**src/rtl/instr_controller.sv**
```systemverilog
// Multi-cycle instruction controller: latches a 16-bit instruction, decodes it and
// sequences register-file, A/B, ALU, C and status enables as a Moore FSM.
module instr_controller (
  input  logic        clk,
  input  logic        reset_n,
  input  logic [15:0] in,
  input  logic        load,
  input  logic        s,
  output logic        w,
  output logic [2:0]  readnum,
  output logic [2:0]  writenum,
  output logic        write,
  output logic [1:0]  vsel,
  output logic        loada,
  output logic        loadb,
  output logic        asel,
  output logic        bsel,
  output logic [1:0]  shift,
  output logic [1:0]  ALUop,
  output logic        loadc,
  output logic        loads,
  output logic [15:0] sximm8,
  output logic        illegal
);

  localparam int unsigned IW = 16;
  localparam int unsigned IMMW = 8;

  typedef enum logic [2:0] {
    S_WAIT, S_DECODE, S_WRITE_IMM, S_GET_A, S_GET_B, S_COMPUTE, S_WRITE_REG
  } state_t;

  state_t        state, next_state;
  logic [IW-1:0] ir;

  logic [2:0] opcode, rn, rd, rm;
  logic [1:0] op, sh;

  assign opcode = ir[15:13];
  assign op     = ir[12:11];
  assign rn     = ir[10:8];
  assign rd     = ir[7:5];
  assign sh     = ir[4:3];
  assign rm     = ir[2:0];

  assign sximm8 = {{(IW-IMMW){ir[IMMW-1]}}, ir[IMMW-1:0]};
  assign bsel   = 1'b0;

  // State register
  always_ff @(posedge clk or negedge reset_n) begin
    if (!reset_n) state <= S_WAIT;
    else          state <= next_state;
  end

  // Instruction register: only writable while idle so IR holds for the whole instruction
  always_ff @(posedge clk or negedge reset_n) begin
    if (!reset_n)                   ir <= '0;
    else if (state == S_WAIT && load) ir <= in;
  end

  // Next-state and Moore output decode
  always_comb begin
    next_state = state;
    w        = 1'b0;
    readnum  = 3'd0;
    writenum = 3'd0;
    write    = 1'b0;
    vsel     = 2'b00;
    loada    = 1'b0;
    loadb    = 1'b0;
    asel     = 1'b0;
    shift    = 2'b00;
    ALUop    = 2'b00;
    loadc    = 1'b0;
    loads    = 1'b0;
    illegal  = 1'b0;
    case (state)
      S_WAIT: begin
        w = 1'b1;
        if (s) next_state = S_DECODE;
      end
      S_DECODE: begin
        if (opcode == 3'b110 && op == 2'b10)      next_state = S_WRITE_IMM;
        else if (opcode == 3'b110 && op == 2'b00) next_state = S_GET_B;
        else if (opcode == 3'b101 && op == 2'b11) next_state = S_GET_B;
        else if (opcode == 3'b101)                next_state = S_GET_A;
        else begin
          next_state = S_WAIT;
          illegal    = 1'b1;
        end
      end
      S_WRITE_IMM: begin
        writenum   = rn;
        vsel       = 2'b10;
        write      = 1'b1;
        next_state = S_WAIT;
      end
      S_GET_A: begin
        readnum    = rn;
        loada      = 1'b1;
        next_state = S_GET_B;
      end
      S_GET_B: begin
        readnum    = rm;
        loadb      = 1'b1;
        next_state = S_COMPUTE;
      end
      S_COMPUTE: begin
        shift = sh;
        // MOV-reg passes B through with a zero A operand
        if (opcode == 3'b101) begin
          asel  = 1'b1;
          ALUop = op;
        end
        if (opcode == 3'b101 && op == 2'b01) begin
          loads      = 1'b1;
          next_state = S_WAIT;
        end else begin
          loadc      = 1'b1;
          next_state = S_WRITE_REG;
        end
      end
      S_WRITE_REG: begin
        writenum   = rd;
        write      = 1'b1;
        next_state = S_WAIT;
      end
      default: next_state = S_WAIT;
    endcase
  end

endmodule

```
**config.mk**
```make
export PLATFORM = ihp-sg13g2
export DESIGN_NAME = instr_controller
export DESIGN_NICKNAME = d
export VERILOG_FILES = /design/src/rtl/instr_controller.sv
export SDC_FILE = /design/constraint.sdc
export NUM_CORES = 1
export LEC_CHECK = 0
export BUFFER_PORTS_ARGS = -buffer_cell sg13g2_buf_2
export CORE_ASPECT_RATIO = 1.2
export CORE_MARGIN = 20
export CORE_UTILIZATION = 35
export DETAILED_ROUTE_END_ITERATION = 12
export MAX_ROUTING_LAYER = Metal4
export PLACE_DENSITY = 0.76
export RECOVER_POWER = 25
export SLEW_MARGIN = 20
export SYNTH_ARGS = -nofsm -noshare
export SYNTH_HDL_FRONTEND = slang
export SYNTH_SLANG_ARGS = --single-unit
```
**constraint.sdc**
```tcl
create_clock -name clk -period 1.03 [get_ports clk]
set_clock_uncertainty 0.15 [all_clocks]
set_input_delay 0.206 -clock clk [delete_from_list [all_inputs] [get_ports clk]]
set_output_delay 0.206 -clock clk [all_outputs]
set_load 0.05 [all_outputs]
```
==> results_dict.tcl, run 1 <==
set metrics [dict create \
    status "finished, violations left" \
    violations "setup timing" \
    r2r-start "state[0]" \
    port_buffers 54 \
    peakVddDrop_mv 19.9 \
    first_iter_violations 46 \
    p_per_area_mw_per_mm2 1640 \
    synth_warnings 1 \
    slowest_stage "dfrbpq_2" \
    utilization_pct 60.4 \
    setup_slack_ns -0.259 \
    end_kind "output port" \
    slew_violations 0 \
    drive_gt1_share_pct 56.9 \
    synth_commonest_cells "19 x buf_1, 19 x dfrbpq_1, 12 x mux2_1" \
    dp_hpwl_mm 4.14 \
    grt_pass1_wl_mm 8.23 \
    synth_area_leader_cell "dfrbpq_1" \
    synth_seq_area_share_pct 46.3 \
    netlist_instances 118 \
    clock_latency_ns 0.19 \
    area_delta_synth_final_pct 63.7 \
    relSlewSlack_pct 91.5 \
    dp.cells 186 \
    hold_buffers 0 \
    num_tap_cells 0 \
    path_buf_inv 2 \
    synth.area.top_cells "dfrbpq_1 46%, mux2_1 11%, buf_1 6.9%" \
    critPathLaunch "state[0]" \
    worst_pin_slew_ns 0.213 \
    drc 0 \
    synth_comb_area_leader "multiplexers" \
    hold_class "primary input to flop" \
    final_cells 204 \
    routed_via_density 5.34 \
    synth-seq-cells 19 \
    critPathKind "flop to output port" \
    chipHeight_um 123 \
    rsz0062_at_grt "yes" \
    yosys.area_share.simple_pct 15.3 \
    synthMuxAreaShare_pct 16.8 \
    synth_xor_area_share_pct 0 \
    clock-sinks 19 \
    finalHoldViolations 0 \
    wirelength_mm 5.81 \
    grt_max_degree 9 \
    synth_flop_cell "dfrbpq_1" \
    hold_path_startpoint "in[7]" \
    postSynthAreaPerCell_um2 17.0 \
    htree_levels 2 \
    drv_cap 0 \
    crit_path_max_incr_delay_ns 0.20 \
    path_delay_family "simple AND/OR/NAND/NOR gates" \
    p_leak_uw 0.174 \
    tritoncts "done" \
    core_area_mm2 0.00545 \
    boundaryPins 57 \
    die-area_mm2 0.0134 \
    nets 224 \
    die_w_um 109 \
    synth_cell_types 24 \
    dp_slack_ns -0.0832 \
    place_congestion 0.703 \
    clk_pin_slew_ns 0.04 \
    finalCritPeriodShare_pct 125 \
    cp-start-kind "flop" \
    antenna_left 0 \
    firstDrtPassIters 4 \
    grt.overflow.total 0 \
    synth_area_mm2 0.00201 \
    synth-compound-area-share_pct 7.58 \
    start_util_pct 36.9 \
    vias 1089 \
    grt_pass1_vias 1104 \
    nFillCells 273 \
    crit_path_cell_trace "nor2b_2 > buf_2 > and2_1 > and2_2 > buf_8" \
    wire_per_inst_um 28.5 \
    antenna_found_initial 0 \
    n_antenna_cell 0 \
    clockBufferDepth 2 \
    finalCriticalPeriod_ns 1.29 \
    fmax_mhz 776 \
    worstPathArrival_ns 0.93 \
    numCtsBuffers 5 \
    grt_usage_pct 7.97 \
    finalSetupViolations 37 \
    crit_fanout 3 \
    synth_top_area_share_pct 46.3 \
    drv_fanout 0 \
    cts-root-buf "buf_4" \
    placementRows 21 \
    required_ns 0.67 \
]
==> layout by cell type (no fill, tap or decap), drive strengths merged <==
cell type / count
nand2: 9
a21oi: 8
tielo: 2
buf: 106
a221oi: 2
nand2b: 2
nand3b: 1
nor2b: 3
and2: 3
and3: 2
a22oi: 3
nand3: 1
inv: 9
or2: 1
nor3: 5
mux2: 18
o21ai: 2
dfrbpq: 19
nor2: 8
==> path summary, 6_finish.rpt <==
path,to,slack (ns),cells after the start
max in group asynchronous,ir[15],0.30,2
min in group asynchronous,state[0],0.14,1
hold reg to reg,ir[6],0.20,1
hold / removal,ir[7],0.05,2
setup reg to reg,ir[10],-0.13,7
setup / recovery,shift[0],-0.26,5
==> metal layers <==
layer	wire [um]	track usage, %	share of wire (%)	vias up
Metal1	-	-	-	569
Metal3	1950	7.27	34	26
Metal5	0	-	0	-
Metal4	297	0.674	5.1	0
Metal2	3560	16.2	61	494
==> logic make-up after synthesis <==
| logic type | Yosys count |
|---|---|
| mux | 18 |
| simple gates | 35 |
| flops | 19 |
| other cells | 1 |
| compound gates | 15 |
| buf+inv | 30 |
==> through the flow <==
step                cell area [um^2]  TNS (ns)  hold slack, ns  total power (uW)
floorplan                       2100     -5.87           0.153              3610
global placement                2630    -0.576           0.174              4170
detailed placement              2630     -1.22           0.175              4250
CTS                             3120     -4.62          0.0524              5080
global route                    3290     -7.86          0.0467              5640
finish                          3290     -5.82          0.0548              5410
==> final cells by class <==
| class | instances | area [um^2] | share of cell area [%] |
|---|---|---|---|
| inverters | 8 | 59.9 | 1.82 |
| clock inverters | 1 | 5.44 | 0.165 |
| multi-input cells | 68 | 876 | 26.6 |
| tie cells | 2 | 14.5 | 0.441 |
| flip-flops and latches | 19 | 942 | 28.6 |
| clock buffers | 6 | 79.8 | 2.43 |
| repair buffers | 100 | 1310 | 39.9 |
==> timing repair <==
action                     in CTS  in global routing
pin swaps                      12                 12
resized for setup              57                 24
setup endpoints to repair      44                 46
setup buffers                   5                  9
==> registers in the layout, indices dropped and copies added (netlist names) <==
signal and cells:
ir 16, state 3
==> power by group <==
group | internal (uW) | total, uW | switching [uW]
logic | 1560 | 3290 | 1730
registers | 1530 | 1750 | 219
clock network | 192 | 371 | 179
==> worst register-to-register path, stage delays in order, from the launching register on <==
cell and delay, ns:
dfrbpq_2 0.20, buf_8 0.08, buf_8 0.07, nor3_2 0.11, buf_1 0.10, nand2_2 0.08
buf_8 0.11, mux2_1 0.14
Note: power is estimated with default switching activity, not from simulation.
==> run 2, diff against run 1 <==
Settings changed: MAX_ROUTING_LAYER Metal4 to not set.
==> run 2 against run 1 <==
  * Combinational power about the same
  * Critical path depth is the same
  * Routed wire length about the same
  * Largest power group unchanged
  * Die area unchanged
  * Non-clock buffer count did not move
  * Register-to-register slack about the same
  * The flow still finishes with violations (setup timing)
  * Design area unchanged
  * Core utilization is the same
  * Sequential share of layout area unchanged
  * Worst hold slack better by 0.0024 ns
  * Via count increased by 0.92%
==> results_dict.tcl, run 2 (synthesized netlist as in run 1, its figures left out) <==
set metrics [dict create \
    grt_usage_pct 5.70 \
    status "finished, violations left" \
    wire_per_inst_um 28.4 \
    reg.largest.list "ir x16, state x3" \
    required_ns 0.67 \
    dp_hpwl_mm 4.14 \
    clkPwrFrac_pct 6.8 \
    p_leak_uw 0.173 \
    worstPathArrival_ns 0.92 \
    htree_levels 2 \
    nFillCells 274 \
    finalHoldViolations 0 \
    routed_via_density 5.39 \
    reg2reg_depth 7 \
    placementRows 21 \
    firstDrtPassIters 4 \
    p_per_area_mw_per_mm2 1640 \
    clock-sinks 19 \
    n_antenna_cell 0 \
    drv_fanout 0 \
    r2r-start "state[0]" \
    setup_slack_ns -0.246 \
    grt_use_metal3_pct 7.32 \
    hold_class "primary input to flop" \
    crit-reg2reg-capture "ir[2]" \
    tritoncts "done" \
    grt_pass1_wl_mm 8.18 \
    violations "setup timing" \
    p_sw_share_pct 39.3 \
    slew_violations 0 \
    gr-max-usage-layer "Metal2" \
    clk_pin_slew_ns 0.04 \
    dp.cells 186 \
    final_cells 204 \
    final.setup.tns_ns -6.08 \
    worst_pin_slew_ns 0.219 \
    final_common_cell "buf_2" \
    cp-start-kind "flop" \
    cts-root-buf "buf_4" \
    antenna_found_initial 0 \
    critPathLaunch "state[0]" \
    metal2_usage_pct 16.0 \
    grt_max_degree 9 \
    vias 1099 \
    clockBufferDepth 2 \
    core_area_mm2 0.00545 \
    clock_latency_ns 0.19 \
    grt_pass1_vias 1111 \
    hold_path_startpoint "in[7]" \
    largest_reg_flops 16 \
    wirelength_mm 5.80 \
    grtUsagemetal4_pct 0.674 \
    place_congestion 0.570 \
    die_w_um 109 \
    nets 224 \
    drive_gt1_share_pct 56.9 \
    rrSetupSlack_ns -0.14 \
    p_int_uw 3290 \
    relSlewSlack_pct 91.2 \
    area_delta_synth_final_pct 63.7 \
    end_kind "output port" \
    numCtsBuffers 5 \
    final_cell_mix "37 x buf_2, 29 x buf_1, 26 x buf_8" \
    top_register "ir" \
    multi_input_area_um2 876 \
    rsz0062_at_grt "yes" \
    first_iter_violations 83 \
    crit_fanout 3 \
    drv_cap 0 \
    finalCritPeriodShare_pct 124 \
    p_seq_share_pct 32.3 \
    drc 0 \
    finalSetupViolations 37 \
    holdPathStages 2 \
    grt.overflow.total 0 \
    critPathKind "flop to output port" \
    area.sequential_um2 942 \
    holdPathEnd "ir[7]" \
    peakVddDrop_mv 20.6 \
    p_switching_uw 2120 \
    antenna_left 0 \
    boundaryPins 57 \
    combPwrFrac_pct 60.9 \
    finalCriticalPeriod_ns 1.28 \
    fmax_mhz 784 \
    start_util_pct 36.9 \
    die-area_mm2 0.0134 \
    chipHeight_um 123 \
    port_buffers 54 \
    num_tap_cells 0 \
]
run 2: area by class of cell:
class,instances,share of cell area (%)
multi-input combinational,68,26.6
sequential,19,28.6
tie,2,0.441
clock inverter,1,0.165
clock buffer,6,2.43
inverter,8,1.82
timing repair buffer,100,39.9
run 2: critical path, stage by stage, from the launching register on:
cell and delay, ns:
dfrbpq_2 0.20, nor2b_2 0.14, buf_2 0.10, and2_1 0.10, and2_2 0.11, buf_8 0.09
run 2: through the flow:
stage          power, uW  area [um^2]  setup slack [ns]  util (%)  hold slack [ns]
2_1_floorplan       3610         2100            -0.298         -            0.153
3_3_place_gp        4170         2630           -0.0658      48.4            0.174
3_5_place_dp        4250         2630           -0.0832      48.4            0.175
4_1_cts             5080         3120            -0.237      57.2           0.0524
5_1_grt             5640         3290            -0.304      60.4           0.0467
6_report            5410         3290            -0.246      60.4           0.0572
run 2: power groups by stage:
stage | clock network (uW) | registers, uW | logic, uW
after global placement | 0 | 1700 | 2470
after floorplan | 0 | 1690 | 1910
final | 369 | 1750 | 3290
after CTS | 368 | 1710 | 3000
after detailed placement | 0 | 1710 | 2540
after global routing | 401 | 1780 | 3460
run 2: timing repair:
| item | in CTS | in global routing |
|---|---|---|
| setup buffers | 5 | 9 |
| pin swaps | 12 | 12 |
| gates cloned | 0 | 0 |
| gates resized for setup | 57 | 24 |
| hold buffers | 0 | 0 |
| setup endpoints to repair | 44 | 46 |
run 2: worst max path at each step:
| stage | to |
|---|---|
| 3_3_place_gp | shift[0] |
| 5_1_grt | shift[0] |
| 4_1_cts | loadc |
| 6_report | shift[0] |
| 2_1_floorplan | ir[12] |
| 3_5_place_dp | shift[0] |
run 2: routing by layer:
layer	share of wire (%)	routed length [um]
Metal2	62	3590
Metal3	34	1960
Metal5	0	0
Metal4	4.4	257
==> run 3, diff against run 2 <==
Settings changed: CELL_PAD_IN_SITES_DETAIL_PLACEMENT set to 1, CELL_PAD_IN_SITES_GLOBAL_PLACEMENT set to 1, CORE_UTILIZATION 35 to 33, PLACE_DENSITY 0.76 to 0.89.
==> run 3 against run 2 <==
  * The flow still finishes with violations (setup timing)
  * Register-to-register slack worse by 0.04 ns
  * Core utilization up 2.0 points
  * Sequential power about the same
  * Critical path type unchanged
  * Largest cell class unchanged
  * Largest power group unchanged
==> results_dict.tcl, run 3 (synthesized netlist as in run 1, its figures left out) <==
set metrics [dict create \
    port_buffers 54 \
    wire_per_inst_um 33.7 \
    reg.largest.list "ir x16, state x3" \
    final_cells 212 \
    nets 231 \
    largest_reg_flops 16 \
    wl_metal2_mm 4.51 \
    drc 0 \
    grt_pass1_vias 1207 \
    violations "setup timing" \
    peakVddDrop_mv 17.7 \
    core_area_mm2 0.00564 \
    die_w_um 111 \
    first_iter_violations 130 \
    final_cell_mix "34 x buf_1, 34 x buf_2, 28 x buf_8" \
    finalSetupViolations 38 \
    top_register "ir" \
    vias 1226 \
    finalHoldViolations 0 \
    route.metal4.wl_um 355 \
    final_area_mm2 0.00352 \
    htree_levels 2 \
    slowest_stage "dfrbpq_2" \
    n_antenna_cell 0 \
    metal3_wirelength_mm 2.28 \
    hold_path_startpoint "in[12]" \
    path_buf_inv 2 \
    drv_fanout 0 \
    clk_pin_slew_ns 0.05 \
    placementRows 21 \
    numCtsBuffers 5 \
    grt_usage_pct 6.65 \
    r2r-start "state[1]" \
    routed_via_density 5.78 \
    clock-sinks 19 \
    path_delay_family "simple AND/OR/NAND/NOR gates" \
    holdWs_ns 0.0575 \
    wirelength_mm 7.15 \
    required_ns 0.67 \
    rsz0062_at_grt "yes" \
    start_util_pct 35.6 \
    grt.overflow.total 0 \
    clock_latency_ns 0.19 \
    cts-root-buf "buf_4" \
    firstDrtPassIters 4 \
    dp_hpwl_mm 4.45 \
    p_per_area_mw_per_mm2 1670 \
    drive_gt1_share_pct 59.9 \
    fmax_mhz 764 \
    critPathLaunch "state[0]" \
    setup_slack_ns -0.278 \
    grt_max_degree 9 \
    area_delta_synth_final_pct 75.2 \
    p_leak_uw 0.148 \
    grt_pass1_wl_mm 9.75 \
    status "finished, violations left" \
    drv_cap 0 \
    boundaryPins 57 \
    antenna_left 0 \
    placed_area_mm2 0.00266 \
    cp-start-kind "flop" \
    nFillCells 366 \
    place_congestion 0.541 \
    num_tap_cells 0 \
    worst_pin_slew_ns 0.231 \
    dp_slack_ns -0.0999 \
    end_kind "output port" \
    crit_path_cell_trace "nor2b_2 > nand2_2 > buf_1 > nor3_2 > buf_8" \
    tritoncts "done" \
    antenna_found_initial 0 \
    hold_class "primary input to flop" \
    hold_buffers 0 \
    worstPathArrival_ns 0.95 \
    finalCritPeriodShare_pct 127 \
    critPathKind "flop to output port" \
    clockBufferDepth 2 \
    chipHeight_um 126 \
    slew_violations 0 \
    crit_path_max_incr_delay_ns 0.21 \
    die-area_mm2 0.0140 \
    crit_fanout 5 \
    finalCriticalPeriod_ns 1.31 \
    dp.cells 188 \
    relSlewSlack_pct 90.8 \
]
==> run 3: cell types whose count changed in the layout (fill, tap and decap cells not counted), sizes merged <==
cell | before | now
buf | 106 | 114
==> run 3: area by class of cell <==
type | instances | area, um^2 | area share (%)
tie | 2 | 14.5 | 0.412
clock inverter | 1 | 5.44 | 0.155
multi-input combinational | 68 | 902 | 25.6
timing repair buffer | 107 | 1510 | 43.0
clock buffer | 7 | 87.1 | 2.47
sequential | 19 | 943 | 26.8
inverter | 8 | 56.2 | 1.60
==> run 3: worst reg2reg max path, stage by stage (launching register included) <==
cell and delay, ns:
dfrbpq_2 0.21, buf_8 0.09, buf_8 0.08, nor3_2 0.12, buf_1 0.10, nand2_2 0.08, buf_8 0.11, mux2_1 0.16
==> run 3: path summary, 6_finish.rpt <==
check,endpoint,slack [ns],depth (start not counted)
max,ALUop[1],-0.28,5
min,ir[12],0.06,2
max reg2reg,ir[10],-0.18,7
min reg2reg,ir[4],0.20,1
max in group asynchronous,ir[14],0.26,2
min in group asynchronous,state[0],0.16,1
==> run 3: repair_timing <==
action / in CTS / in global routing
setup endpoints to repair: 45 / 45
setup buffers: 5 / 18
pin swaps: 15 / 16
gates resized for setup: 64 / 36
==> run 3: report_power, final <==
group	total, uW	switching, uW	internal (uW)
clock	395	191	204
combinational	3700	1890	1810
sequential	1780	243	1530
total	5870	2330	3550
==> run 3: through the flow <==
| step | setup TNS, ns | total power (uW) | utilization, % |
|---|---|---|---|
| 2_1_floorplan | -5.87 | 3610 | - |
| 3_3_place_gp | -0.442 | 4190 | 47.1 |
| 3_5_place_dp | -1.52 | 4300 | 47.1 |
| 4_1_cts | -4.87 | 5280 | 57.0 |
| 5_1_grt | -8.71 | 6090 | 62.5 |
| 6_report | -6.83 | 5870 | 62.5 |
==> run 3: layer usage <==
| layer | up-vias | global-route usage, % | part of all wire (%) |
|---|---|---|---|
| Metal2 | 600 | 20.2 | 63 |
| Metal1 | 582 | - | - |
| Metal3 | 44 | 7.74 | 32 |
| Metal5 | - | 0 | 0 |
| Metal4 | 0 | 0.345 | 5.0 |
